**src/rtl/synchronous_fifo.sv**
```systemverilog
// synchronous_fifo: single-clock circular-buffer FIFO with registered read
// data and full/empty flags decoded from an occupancy counter.
module synchronous_fifo #(
  parameter  int DATA_WIDTH = 8,
  parameter  int DEPTH      = 16,
  localparam int ADDR_WIDTH = $clog2(DEPTH)
) (
  input  logic                  clk,
  input  logic                  rst_n,      // active-high asynchronous reset
  input  logic [DATA_WIDTH-1:0] data_in,
  input  logic                  wr_en,
  input  logic                  rd_en,
  output logic [DATA_WIDTH-1:0] data_out,
  output logic                  full,
  output logic                  empty
);

  localparam logic [ADDR_WIDTH:0]   L_DEPTH   = (ADDR_WIDTH + 1)'(DEPTH);
  localparam logic [ADDR_WIDTH-1:0] L_PTR_ONE = ADDR_WIDTH'(1);
  localparam logic [ADDR_WIDTH:0]   L_CNT_ONE = (ADDR_WIDTH + 1)'(1);

  logic [DATA_WIDTH-1:0] r_mem [DEPTH];
  logic [ADDR_WIDTH-1:0] r_wr_ptr;
  logic [ADDR_WIDTH-1:0] r_rd_ptr;
  logic [ADDR_WIDTH:0]   r_count;
  logic [DATA_WIDTH-1:0] r_data_out;

  logic w_full;
  logic w_empty;
  logic w_wr_accept;
  logic w_rd_accept;

  // Flags decode straight from the counter; a write while full is refused
  // even when a read is accepted on the same edge.
  always_comb begin
    w_full      = (r_count == L_DEPTH);
    w_empty     = (r_count == '0);
    w_wr_accept = wr_en & ~w_full;
    w_rd_accept = rd_en & ~w_empty;
  end

  // Storage write; memory is deliberately left out of reset.
  always_ff @(posedge clk) begin
    if (w_wr_accept) begin
      r_mem[r_wr_ptr] <= data_in;
    end
  end

  // Pointers advance on accepted transfers and wrap naturally at DEPTH.
  always_ff @(posedge clk or posedge rst_n) begin
    if (rst_n) begin
      r_wr_ptr <= '0;
      r_rd_ptr <= '0;
    end else begin
      if (w_wr_accept) r_wr_ptr <= r_wr_ptr + L_PTR_ONE;
      if (w_rd_accept) r_rd_ptr <= r_rd_ptr + L_PTR_ONE;
    end
  end

  // Occupancy counter: unchanged when both sides transfer together.
  always_ff @(posedge clk or posedge rst_n) begin
    if (rst_n) begin
      r_count <= '0;
    end else begin
      case ({w_wr_accept, w_rd_accept})
        2'b10:   r_count <= r_count + L_CNT_ONE;
        2'b01:   r_count <= r_count - L_CNT_ONE;
        default: r_count <= r_count;
      endcase
    end
  end

  // Registered read data; holds its value when no read is accepted.
  always_ff @(posedge clk or posedge rst_n) begin
    if (rst_n) begin
      r_data_out <= '0;
    end else if (w_rd_accept) begin
      r_data_out <= r_mem[r_rd_ptr];
    end
  end

  assign data_out = r_data_out;
  assign full     = w_full;
  assign empty    = w_empty;

endmodule

```
**config.mk**
```make
export PLATFORM = asap7
export DESIGN_NAME = synchronous_fifo
export DESIGN_NICKNAME = d
export VERILOG_FILES = /design/src/rtl/synchronous_fifo.sv
export SDC_FILE = /design/constraint.sdc
export NUM_CORES = 1
export LEC_CHECK = 0
export BUFFER_PORTS_ARGS = -buffer_cell BUFx2_ASAP7_75t_R
export CELL_PAD_IN_SITES_DETAIL_PLACEMENT = 1
export CELL_PAD_IN_SITES_GLOBAL_PLACEMENT = 2
export CORE_UTILIZATION = 42
export CORNER = TC
export DETAILED_ROUTE_END_ITERATION = 8
export PLACE_DENSITY = 0.9
export SLEW_MARGIN = 25
export SYNTH_ARGS = -nofsm -noshare
export SYNTH_HDL_FRONTEND = slang
export SYNTH_SLANG_ARGS = --single-unit
```
**constraint.sdc**
```tcl
# times in ps, capacitances in fF
create_clock -name clk -period 500 [get_ports clk]
set_clock_uncertainty 5 [all_clocks]
set_input_delay 25 -clock clk [delete_from_list [all_inputs] [get_ports clk]]
set_output_delay 25 -clock clk [all_outputs]
set_load 10 [all_outputs]
```
==> out/summary.md, run 1 <==
The detailed-routing iteration count for the pre-antenna-repair pass came out at 3. For this design, the slowest cell found on the critical path is DFFASRHQNx1. The proportion of synthesized flip-flops having asynchronous set or reset was 0.141; the power density of the placed cells was 18500 nW/um2. After floorplanning, the core was sized to cover 241 um2. The flow ran to the end, and the final reports show no timing, DRC or antenna violations.

In this run the vertical extent of the chip is 17.7 um. At the later pin of the worst-skew pair, clock insertion delay measures 84 ps. In the post-synthesis netlist, the biggest area contributors are DFFHQNx1, AO21x1, NOR2x1.

The final-layout fill cell count is 1486. The tree is rooted in a BUFx4. The min-delay analysis places its worst path in the category in2reg.

The number of endpoints with negative hold slack in the final report was 0; the maximum buffer depth of the clock tree was 2. Across the VDD grid, the largest voltage drop is 5.86 mV. The count of boundary I/O pins was 22. Yosys instantiated no cell more often than DFFHQNx1. The M3 routed wirelength was 1030 um; the average cell area after synthesis was 0.134 um2. Synthesis inferred 149 register bits. Setup repair after global routing left no endpoint under its margin.

The worst setup path is captured at a flip-flop. The port buffer count is 21. At the end of the flow, the number of nets in the layout was 802. At the pin with the least slew margin, the transition time is 220 ps. The M2 wire length was 879 um. The logs give 0.0805 for the total track usage and 3.65 ps for the worst hold-check slack. Setup violations remaining at the end of the flow were counted as 0. For this run, design rule violations remaining after detail routing come to 0. 0 antenna diodes ended up in the layout.

For the global placer's final weighted congestion, the log shows 0.592. Number of violations of the max-capacitance limit: 0. TritonCTS created 17 clock buffers.

For the via count of the first global-routing pass, the log shows 6357. The commonest cells after synthesis are DFFHQNx1, AO21x1, NOR2x1. The number of standard-cell rows in the floorplan came out at 57. For this design, the sink count on the clock tree is 149.

The run gives 6575 as the count of vias placed by the detailed router. Walking the worst path, the cells encountered are AND4x2 -> AO21x2 -> AO21x1 -> INVx1 -> FAx1 -> INVx1 -> FAx1 -> NAND2x1 -> OA211x2 -> AO21x1 -> XOR2x2. The first global-routing pass estimated 3250 um of wire. Together, buffers and inverters on the worst path number 2. The highest metal layer carrying signal wires in the routed design is M5.

The tools report the final max-slew violation count as 0. The tools report the number of synthesis warnings as 1. The proportion of total power due to net switching was 0.346. For this design the static power due to leakage is 0.0823 uW. STA classifies the critical path startpoint as a flip-flop. After layout, the worst setup slack is 34.1 ps. The starting density of the core was 0.431. Counting every instance in the synthesized netlist gives 773.

The total overflow left after global routing is 0. For this run, the slowest stage of the critical path takes 74 ps. STA puts the critical path data required time at 559 ps.

The worst setup path is of the reg2reg kind. The final period utilization was 0.932; the summed negative setup slack over all endpoints was 0 ps. Top-area cell type share of the netlist area: 0.360. For the M4 routed wirelength, the log shows 134 um. The tools report the placed instance area as 104 um2. Entering global routing, the biggest net connects 81 pins. The top achievable clock speed came out at 2150 MHz. The ratio of cells with drive above 1 in the final layout was 0.250. In the synthesized netlist the dominant register cell turns out to be DFFHQNx1.

TritonCTS built the clock tree. The tools report the internal power component as 1330 uW. The run gives 0.411 as the share of power burned in combinational logic.

The net switching power was 705 uW; the CTS clock-pin slew for the worst setup and hold paths was 16 ps. The die covers 314 um2. The maximum level of the CTS H-tree is 4, and the average wire per standard cell is 2.27 um. Data arrives at the worst endpoint at 525 ps. The logs give 104 um2 for the area of the mapped netlist and 0 for the post-detailed-route count of antenna-violating nets. In this run the post-CTS setup repair buffer count came out at 0. The worst-path maximum fanout is 11, and the tightest slew margin relative to the limit is 0.314. Compared with the post-synthesis result, the final layout area differs by 6.05%.

Sequential cell area fraction in the yosys report: 0.436. Timing analysis after detailed placement gives a worst setup slack of 42.0 ps. The sequential share of power came out at 0.423. The most area-hungry cell type in the Yosys netlist is DFFHQNx1. The mean number of vias per cell was 7.19; the final critical delay including setup and external delays was 466 ps.

The detailed router finished its first iteration with 195 violations. Once layout is done, the placed cells without fillers occupy 110 um2. After legalization and detailed placement, the total HPWL measured 1400 um. Measured along the x axis, the die boundary spans 17.7 um. The cell type group with the largest total delay on the critical path was compound AO/OA/AOI/OAI gates. The synthesized netlist contains 34 unique library cells. Wires add up to 2080 um. The run gives 0.166 as the clock network fraction of design power. Final cell utilization of the core: 0.457.
registers in the layout, summed over array words and instances (netlist names):
register	flops
r_count	5
data_out	8
r_mem	128
r_rd_ptr	4
r_wr_ptr	4
final cells by class:
cell class,instances,area (um2),share of cell area
multi-input cells,491,49.4,0.449
clock inverters,1,0.0729,0.000662
clock buffers,31,5.23,0.0475
inverters,75,3.38,0.0307
flip-flops and latches,149,45.3,0.411
tie cells,21,0.919,0.00834
well taps,114,3.32,0.0302
repair buffers,33,2.48,0.0225
worst register-to-register path, stage by stage (launching register included):
cell	delay (ps)
DFFASRHQNx1	74
AND4x2	63
AO21x2	49
AO21x1	27
INVx1	21
FAx1	38
INVx1	21
FAx1	38
NAND2x1	18
OA211x2	35
AO21x1	25
XOR2x2	33
path summary, 6_finish.rpt:
path | from | to | slack, ps | depth (start not counted)
setup / recovery | r_count[2]$_DFFE_PP0P_ | r_count[3]$_DFFE_PP0P_ | 34 | 11
hold / removal | data_in[1] | r_mem[7][1]$_DFFE_PP_ | 4 | 3
setup reg to reg | r_count[2]$_DFFE_PP0P_ | r_count[3]$_DFFE_PP0P_ | 34 | 11
hold reg to reg | r_mem[14][1]$_DFFE_PP_ | r_mem[14][1]$_DFFE_PP_ | 46 | 1
max in group asynchronous | rst_n | data_out[7]$_DFFE_PP0P_ | 434 | 4
min in group asynchronous | rst_n | r_count[4]$_DFFE_PP0P_ | 14 | 4
cell usage in the layout, fill, tap and decap left out, types with 4 or more instances in the layout:
cell	Yosys	routed
AND2x2	25	25
AO21x2	15	15
BUFx2	31	40
OR4x1	8	8
AND5x2	8	8
NOR2x1	100	100
DFFHQNx1	128	128
OAI21x1	17	17
OA21x2	21	21
TIEHIx1	1	21
AOI22x1	8	8
INVx1	70	70
DFFASRHQNx1	21	21
XNOR2x2	6	6
INVx2	4	4
BUFx10	0	19
AND3x1	12	12
OA211x2	50	50
AO21x1	103	103
AO221x1	8	8
NAND2x1	83	83
OR3x1	10	10
what timing repair did:
item                                    in CTS  in global routing
hold buffers                                10                  1
resized for setup                            0                  0
endpoints found under the setup margin       0                  0
hold endpoints to repair                   149                  1
logic make-up (layout without fill, tap and decap cells):
family | Yosys count | after routing | synth area share
DFF | 149 | 149 | 0.436
buffers and inverters | 132 | 140 | 0.0875
AOI/OAI and AO/OA | 226 | 226 | 0.225
and+or+nand+nor | 255 | 255 | 0.234
adders and majority gates | 2 | 2 | 0.00393
other | 1 | 21 | 0.000421
xor gates and xnor gates | 8 | 8 | 0.0124
power groups by stage:
stage	Sequential (uW)	Combinational (uW)	Clock [uW]
finish	864	839	338
global route	876	880	351
CTS	865	839	340
detailed placement	875	834	0
global placement	870	820	0
floorplan	835	797	0
metal layers:
layer  global-route usage  vias up
M3                  0.162      230
M1                      -     2581
M4                 0.0187       30
M5                 0.0181        0
M6                      0        0
M2                  0.193     3734
M7                      0        -
through the flow:
step	std cells	total power, uW
floorplan	793	1630
global placement	872	1690
detailed placement	872	1710
CTS	914	2040
global route	915	2110
finish	915	2040
(Power assumes the default switching activity.)
==> inputs of run 2 (changes only) <==
--- a/config.mk
+++ b/config.mk
@@ -8,10 +8,12 @@
 export BUFFER_PORTS_ARGS = -buffer_cell BUFx2_ASAP7_75t_R
 export CELL_PAD_IN_SITES_DETAIL_PLACEMENT = 1
 export CELL_PAD_IN_SITES_GLOBAL_PLACEMENT = 2
-export CORE_UTILIZATION = 42
+export CORE_UTILIZATION = 38
 export CORNER = TC
+export CTS_CLUSTER_DIAMETER = 40
 export DETAILED_ROUTE_END_ITERATION = 8
-export PLACE_DENSITY = 0.9
+export GPL_TIMING_DRIVEN = 1
+export PLACE_DENSITY = 0.86
 export SLEW_MARGIN = 25
 export SYNTH_ARGS = -nofsm -noshare
 export SYNTH_HDL_FRONTEND = slang
==> constraint.sdc (replaced) <==
# times in ps, capacitances in fF
create_clock -name clk -period 409 [get_ports clk]
set_clock_uncertainty 5 [all_clocks]
set_input_delay 20.45 -clock clk [delete_from_list [all_inputs] [get_ports clk]]
set_output_delay 20.45 -clock clk [all_outputs]
set_load 10 [all_outputs]
==> out/summary.md, run 2 (synthesis results as in run 1) <==
The register area was 45.3 um2 (unchanged). The flip-flop count of the largest register, all copies and words added came out at 128 (unchanged). The maximum level of the CTS H-tree is 4 (unchanged), and the post-detailed-route count of antenna-violating nets is 0 (unchanged).

The flow ran to the end, and the final reports show no timing, DRC or antenna violations. For the number of standard-cell rows in the floorplan, the log shows 60 (+5.3%). Leaving out fill and tap cells, the most frequent cells in the layout are DFFHQNx1, AO21x1, NOR2x1, NAND2x1, INVx1.

Remaining global-route overflow: 0 (unchanged). The tree is rooted in a BUFx4. The run gives 0 ps (unchanged) as the summed negative setup slack over all endpoints. The final-layout fill cell count was 1602 (+7.8%); the final cell utilization of the core was 0.419 (-0.0378). The final period utilization was 0.973 (+0.0412); the number of violations of the max-capacitance limit was 0 (unchanged).

For the top achievable clock speed, the log shows 2510 MHz (+17%). The type of the tightest min-delay check was in2reg. The slowest stage of the critical path belongs to the cell DFFASRHQNx1. The run gives 0 (unchanged) as the final routed DRC violation total. The worst setup path is captured at a flip-flop. TritonCTS built the clock tree. The number of endpoints with negative hold slack in the final report was 0 (unchanged); the area added between synthesis and finish was 7.68%.

The final wirelength was 2020 um (-2.8%); the die outline height was 18.5 um (+4.6%). The average wire per standard cell was 2.14 um (-5.6%); the via count of the first global-routing pass was 6014 (-5.4%). The run gives 7.21 mV (+23%) as the maximum resistive drop on vdd. The run gives 149 (unchanged) as the clock net sink count. The net switching power came out at 864 uW (+22%).

The logs give 0 (unchanged) for the final max-slew violation count and 3160 um (-2.8%) for the wire length of the first global-routing pass. Ratio of cells with drive above 1 in the final layout: 0.270 (+0.0204). The multi-input combinational cell area came out at 49.4 um2 (unchanged).

The number of CTS-inserted buffers was 17 (unchanged); the number of failing setup endpoints in the final timing report was 0 (unchanged). The slew at the pin closest to its max-slew limit is 199 ps (-20.0 ps). The leading cell type in the layout, fill and taps excluded is DFFHQNx1. The proportion of total power due to net switching came out at 0.348 (+0.00225).

The worst slack after detailed placement was 11.0 ps (-30.9 ps). The tools report the M4 usage as 0.0155 (-0.00325). The sequential share of power was 0.416 (-0.007); the arrival time reported for the critical path endpoint was 458 ps (-67 ps). The global placer's final weighted congestion was 0.526 (-11%); the tightest slew margin relative to the limit was 0.377 (+0.0626).

The tools report the clock network fraction of design power as 0.157 (-0.009). The detailed-routing iteration count for the pre-antenna-repair pass is 3 (unchanged). The tools report the number of nets in the layout as 825 (+2.9%).

After global routing, the most crowded layer is M2. Leakage power: 0.0842 uW (+2.4%). The mean number of vias per cell is 6.98 (-2.9%).

The CTS clock-pin slew for the worst setup and hold paths came out at 16 ps (about the same). The critical path goes through AND4x2 -> AO21x2 -> AO21x1 -> INVx2 -> FAx1 -> INVx1 -> FAx1 -> NAND2x1 -> OA211x2 -> AO21x1 -> XOR2x2. The final critical delay including setup and external delays is 398 ps (-68.0 ps).

The total core area is 267 um2 (+11%). The chip width was 18.5 um (+4.6%); the antenna diode count was 0 (unchanged). The power density of the placed cells came out at 22200 nW/um2 (+20%).

The worst path setup slack after routing was 11.0 ps (-23.0 ps). The largest register by flop count was r_mem. For the global-route M2 utilization, the log shows 0.184 (-0.00922).

The worst setup path is launched from a flip-flop. The logs give 22 (unchanged) for the count of boundary I/O pins and 2 (unchanged) for the maximum buffer depth of the clock tree. The worst-path maximum fanout was 6 (-5); the internal power component was 1620 uW (+21%). The starting density of the core is 0.389 (-0.0417), and the port buffer count is 21 (unchanged).

Stage delay of the slowest cell on the critical path: 61 ps (-13 ps). The logs give 6571 (-0.061%) for the count of vias placed by the detailed router and 51 (-37%) for the pin count of the biggest net entering global routing. The die outline area is 343 um2 (+9.3%), and the detailed placer's ending HPWL is 1330 um (-5.1%). The critical path is of the reg2reg type.

M3 usage in global routing: 0.141 (-0.0210). For the insertion delay to the later sink of the worst-skew pair, the log shows 84 ps (about the same). The total track usage was 0.0730 (-0.00747); the starting DRC count in detailed routing was 105 (-46%).

The share of power burned in combinational logic is 0.427 (+0.016), and the required time at the worst-slack endpoint is 469 ps (-90 ps).
## run 2: changes by cell type in the layout (fill, tap and decap cells not counted), sizes merged
cell / change
BUF: +16
INV: +5
## run 2: layout make-up
type                       instances  area share
multi-input combinational        491       0.442
sequential                       149       0.405
timing repair buffer              56      0.0394
clock buffer                      24      0.0393
tap                              120      0.0313
inverter                          75      0.0304
tie                               21     0.00822
clock inverter                     6     0.00444
## run 2: power by group through the flow
stage / Combinational (uW) / Sequential [uW] / Clock, uW
global route: 1120 / 1050 / 406
CTS: 1060 / 1040 / 393
floorplan: 975 / 1020 / 0
finish: 1060 / 1030 / 389
global placement: 1050 / 1050 / 0
detailed placement: 1060 / 1050 / 0
## run 2: stage by stage
| stage | instances | hold slack (ps) | area [um2] | total power (uW) |
|---|---|---|---|---|
| 6_report | 942 | 2.75 | 112 | 2480 |
| 5_1_grt | 942 | 1.26 | 112 | 2570 |
| 4_1_cts | 937 | 0.0445 | 111 | 2490 |
| 3_5_place_dp | 892 | 46.0 | 105 | 2100 |
| 3_3_place_gp | 892 | 45.7 | 105 | 2090 |
| 2_1_floorplan | 793 | 22.7 | 105 | 2000 |
## run 2: final timing paths
path | from | to | slack (ps) | depth (start not counted)
max in group asynchronous | rst_n | data_out[1]$_DFFE_PP0P_ | 342 | 4
worst min register to register | r_mem[10][1]$_DFFE_PP_ | r_mem[10][1]$_DFFE_PP_ | 45 | 1
min in group asynchronous | rst_n | r_count[2]$_DFFE_PP0P_ | 9 | 4
worst max-delay path | r_count[1]$_DFFE_PP0P_ | r_count[3]$_DFFE_PP0P_ | 11 | 11
worst max register to register | r_count[1]$_DFFE_PP0P_ | r_count[3]$_DFFE_PP0P_ | 11 | 11
worst min-delay path | data_in[0] | r_mem[4][0]$_DFFE_PP_ | 3 | 3
## run 2: critical path: cells and delay by family (launching register included)
family | cells | cell delay (ps)
compound gates | 4 | 105
buf+inv | 2 | 36
flops | 1 | 61
xor+xnor | 1 | 33
fa+ha+maj | 2 | 72
simple gates | 2 | 65
## run 2: what timing repair did
item,CTS,global route
hold buffers,15,2
endpoints found under the setup margin,0,1
endpoints found under the hold margin,149,5
gates resized for setup,0,0
setup buffers,0,3
## run 2: per-layer routing
layer / wire length (um) / vias up
M7: 0 / -
M6: 0 / 0
M5: 26 / 0
M4: 119 / 26
M3: 958 / 209
M2: 912 / 3711
M1: - / 2625
==> inputs of run 3 (changes only) <==
--- a/config.mk
+++ b/config.mk
@@ -8,12 +8,12 @@
 export BUFFER_PORTS_ARGS = -buffer_cell BUFx2_ASAP7_75t_R
 export CELL_PAD_IN_SITES_DETAIL_PLACEMENT = 1
 export CELL_PAD_IN_SITES_GLOBAL_PLACEMENT = 2
-export CORE_UTILIZATION = 38
+export CORE_UTILIZATION = 46
 export CORNER = TC
 export CTS_CLUSTER_DIAMETER = 40
 export DETAILED_ROUTE_END_ITERATION = 8
 export GPL_TIMING_DRIVEN = 1
-export PLACE_DENSITY = 0.86
+export PLACE_DENSITY = 0.95
 export SLEW_MARGIN = 25
 export SYNTH_ARGS = -nofsm -noshare
 export SYNTH_HDL_FRONTEND = slang
==> constraint.sdc (replaced) <==
# times in ps, capacitances in fF
create_clock -name clk -period 460 [get_ports clk]
set_clock_uncertainty 5 [all_clocks]
set_input_delay 23 -clock clk [delete_from_list [all_inputs] [get_ports clk]]
set_output_delay 23 -clock clk [all_outputs]
set_load 10 [all_outputs]
==> out/summary.md, run 3 (synthesis results as in run 1) <==
Setup repair after global routing left no endpoint under its margin. The summed negative setup slack over all endpoints was 0 ps (unchanged). The worst-path maximum fanout is 11 (+5). For the final wirelength, the log shows 2150 um (+6.7%). The tools report the source of the worst register-to-register timing path as r_count[2]$_DFFE_PP0P_. The mean number of vias per cell is 7.28 (+4.3%). For the total core area, the log shows 222 um2 (-17%). The number of cell instances on the worst register-to-register path works out to 11 (unchanged).

The run gives 0 (unchanged) as the final routed DRC violation total. The chip width is 17.0 um (-8.1%), and the final period utilization is 0.945 (-0.0279). Number of endpoints with negative hold slack in the final report: 0 (unchanged).

In this run the critical register-to-register path is captured at r_count[3]$_DFFE_PP0P_. The tools report the die outline area as 290 um2 (-16%). The power density of the placed cells is 20500 nW/um2 (-7.9%). The logs give 17 (unchanged) for the number of CTS-inserted buffers and 0.467 (+0.0783) for the starting density of the core. The tools report the required time at the worst-slack endpoint as 524 ps (+55 ps). STA classifies the critical path endpoint as a flip-flop.

The average wire per standard cell is 2.34 um (+9.1%). Total track usage: 0.0941 (+0.0211). The die outline height was 17.0 um (-8.1%).

The tightest slew margin relative to the limit is 0.333 (-0.0440). Launching element type of the critical path: a flip-flop. The ratio of cells with drive above 1 in the final layout was 0.259 (-0.0111); the arrival time reported for the critical path endpoint was 498 ps (+40 ps). The count of cells resized by post-cts repair is 0 (unchanged), and the number of failing setup endpoints in the final timing report is 0 (unchanged). The tools report the insertion delay to the later sink of the worst-skew pair as 86 ps (about the same). The tools report the maximum resistive drop on vdd as 6.08 mV (-16%).

The tools report the final max-slew violation count as 0 (unchanged). The run gives 6602 (+9.8%) as the via count of the first global-routing pass. The detailed-routing iteration count for the pre-antenna-repair pass is 4 (+1), and the number of nets in the layout is 812 (-1.6%). The tools report the global placer's final weighted congestion as 0.555 (+5.6%). The type of the tightest min-delay check is in2reg. The pin count of the biggest net entering global routing was 81 (+59%). The logs give 149 (unchanged) for the clock net sink count and 2 (unchanged) for the maximum buffer depth of the clock tree. The slew at the pin closest to its max-slew limit came out at 214 ps (+14.1 ps). The logs give 4 (unchanged) for the maximum level of the CTS H-tree and 6702 (+2.0%) for the count of vias placed by the detailed router. The tools report the number of standard-cell rows in the floorplan as 55 (-8.3%).

Leading cell type in the layout, fill and taps excluded: DFFHQNx1. Starting DRC count in detailed routing: 169 (+61%). The logs give 0 (unchanged) for the number of violations of the max-capacitance limit and 22 (unchanged) for the count of boundary I/O pins. The CTS clock-pin slew for the worst setup and hold paths was 16 ps (about the same).

Leaving out fill and tap cells, the most frequent cells in the layout are DFFHQNx1, AO21x1, NOR2x1, NAND2x1, INVx1. The port buffer count works out to 21 (unchanged). In this run the clock root is driven by a BUFx4.

The wire length of the first global-routing pass is 3390 um (+7.5%). The worst hold-check slack was 0.135 ps (-2.62 ps). End point of the critical path: r_count[3]$_DFFE_PP0P_. For the slack of the worst reg-to-reg path, the log shows 25 ps (+14 ps).

Final critical delay including setup and external delays: 435 ps (+36.8 ps). For the remaining global-route overflow, the log shows 0 (unchanged). TritonCTS built the clock tree.

Ranked by flip-flop count, first place goes to r_mem. The tools report the top achievable clock speed as 2300 MHz (-8.5%). Critical path start-end classification: reg2reg.

The flip-flop count of the largest register, all copies and words added came out at 128 (unchanged). The most critical setup path has its startpoint at r_count[2]$_DFFE_PP0P_. Antenna diode count: 0 (unchanged).

The run finished with clean final reports. The tools report the detailed placer's ending HPWL as 1420 um (+6.4%). The area added between synthesis and finish is 7.84%, and the post-detailed-route count of antenna-violating nets is 0 (unchanged). The tools report the leakage power as 0.0849 uW (+0.86%).
## run 3: cell count changes in the layout (fill, tap and decap cells not counted), sizes merged
cell	delta
BUF	-14
CKINVDC	+1
INV	+2
## run 3: area by class of cell
type                    instances  area [um2]
well taps                     110        3.21
inverters                      75        3.38
flip-flops and latches        149        45.3
fillers                      1442         110
multi-input cells             491        49.4
repair buffers                 43        3.27
tie cells                      21       0.919
clock inverters                 9        1.05
clock buffers                  23        5.44
## run 3: worst max-delay path, stage by stage, from the launching register on
cell	delay, ps
DFFASRHQNx1	73
AND4x2	62
INVx1	18
AO21x1	26
INVx1	23
FAx1	32
INVx1	22
FAx1	30
OR3x1	34
OA211x2	35
AO21x1	24
XOR2x2	33
## run 3: through the flow
stage          setup WS [ps]  cells  utilization  instance area [um2]  total power (uW)
3_5_place_dp            27.8    872        0.469                  104              1870
6_report                25.2    921        0.504                  112              2290
5_1_grt                 8.90    921        0.504                  112              2360
4_1_cts                 23.6    920        0.504                  112              2290
2_1_floorplan           31.0    793            -                  105              1770
3_3_place_gp            37.3    872        0.469                  104              1840
## run 3: report_power, final
part	total (uW)	internal (uW)	switching, uW	leakage [uW]
combinational	935	471	464	0.0424
sequential	929	757	172	0.0332
clock	426	262	164	0.00935
total	2290	1490	800	0.0849
## run 3: worst min-delay path by stage
stage | end | from | cells past startpoint | slack, ps
2_1_floorplan | r_mem[14][5]$_DFFE_PP_ | data_in[5] | 2 | 25
3_3_place_gp | r_mem[14][1]$_DFFE_PP_ | r_mem[14][1]$_DFFE_PP_ | 1 | 45
3_5_place_dp | r_mem[14][1]$_DFFE_PP_ | r_mem[14][1]$_DFFE_PP_ | 1 | 46
4_1_cts | r_mem[6][7]$_DFFE_PP_ | data_in[7] | 3 | 0.1
5_1_grt | r_mem[3][0]$_DFFE_PP_ | data_in[0] | 3 | 0.3
6_report | r_mem[2][0]$_DFFE_PP_ | data_in[0] | 3 | 0.1
## run 3: timing repair
item / 4_1_cts / 5_1_grt
setup buffers: 0 / 0
hold endpoints to repair: 150 / 4
setup endpoints to repair: 0 / 0
hold buffers: 16 / 1
## run 3: layer usage
metal  vias to the layer above  share of wire  GRT usage  wire length (um)
M1                        2601              -          -                 -
M2                        3790           0.38      0.211               823
M3                         289           0.53      0.206              1150
M4                          22          0.072     0.0225               155
M5                           0          0.010     0.0155                22
M6                           0              0          0                 0
M7                           -              0          0                 0
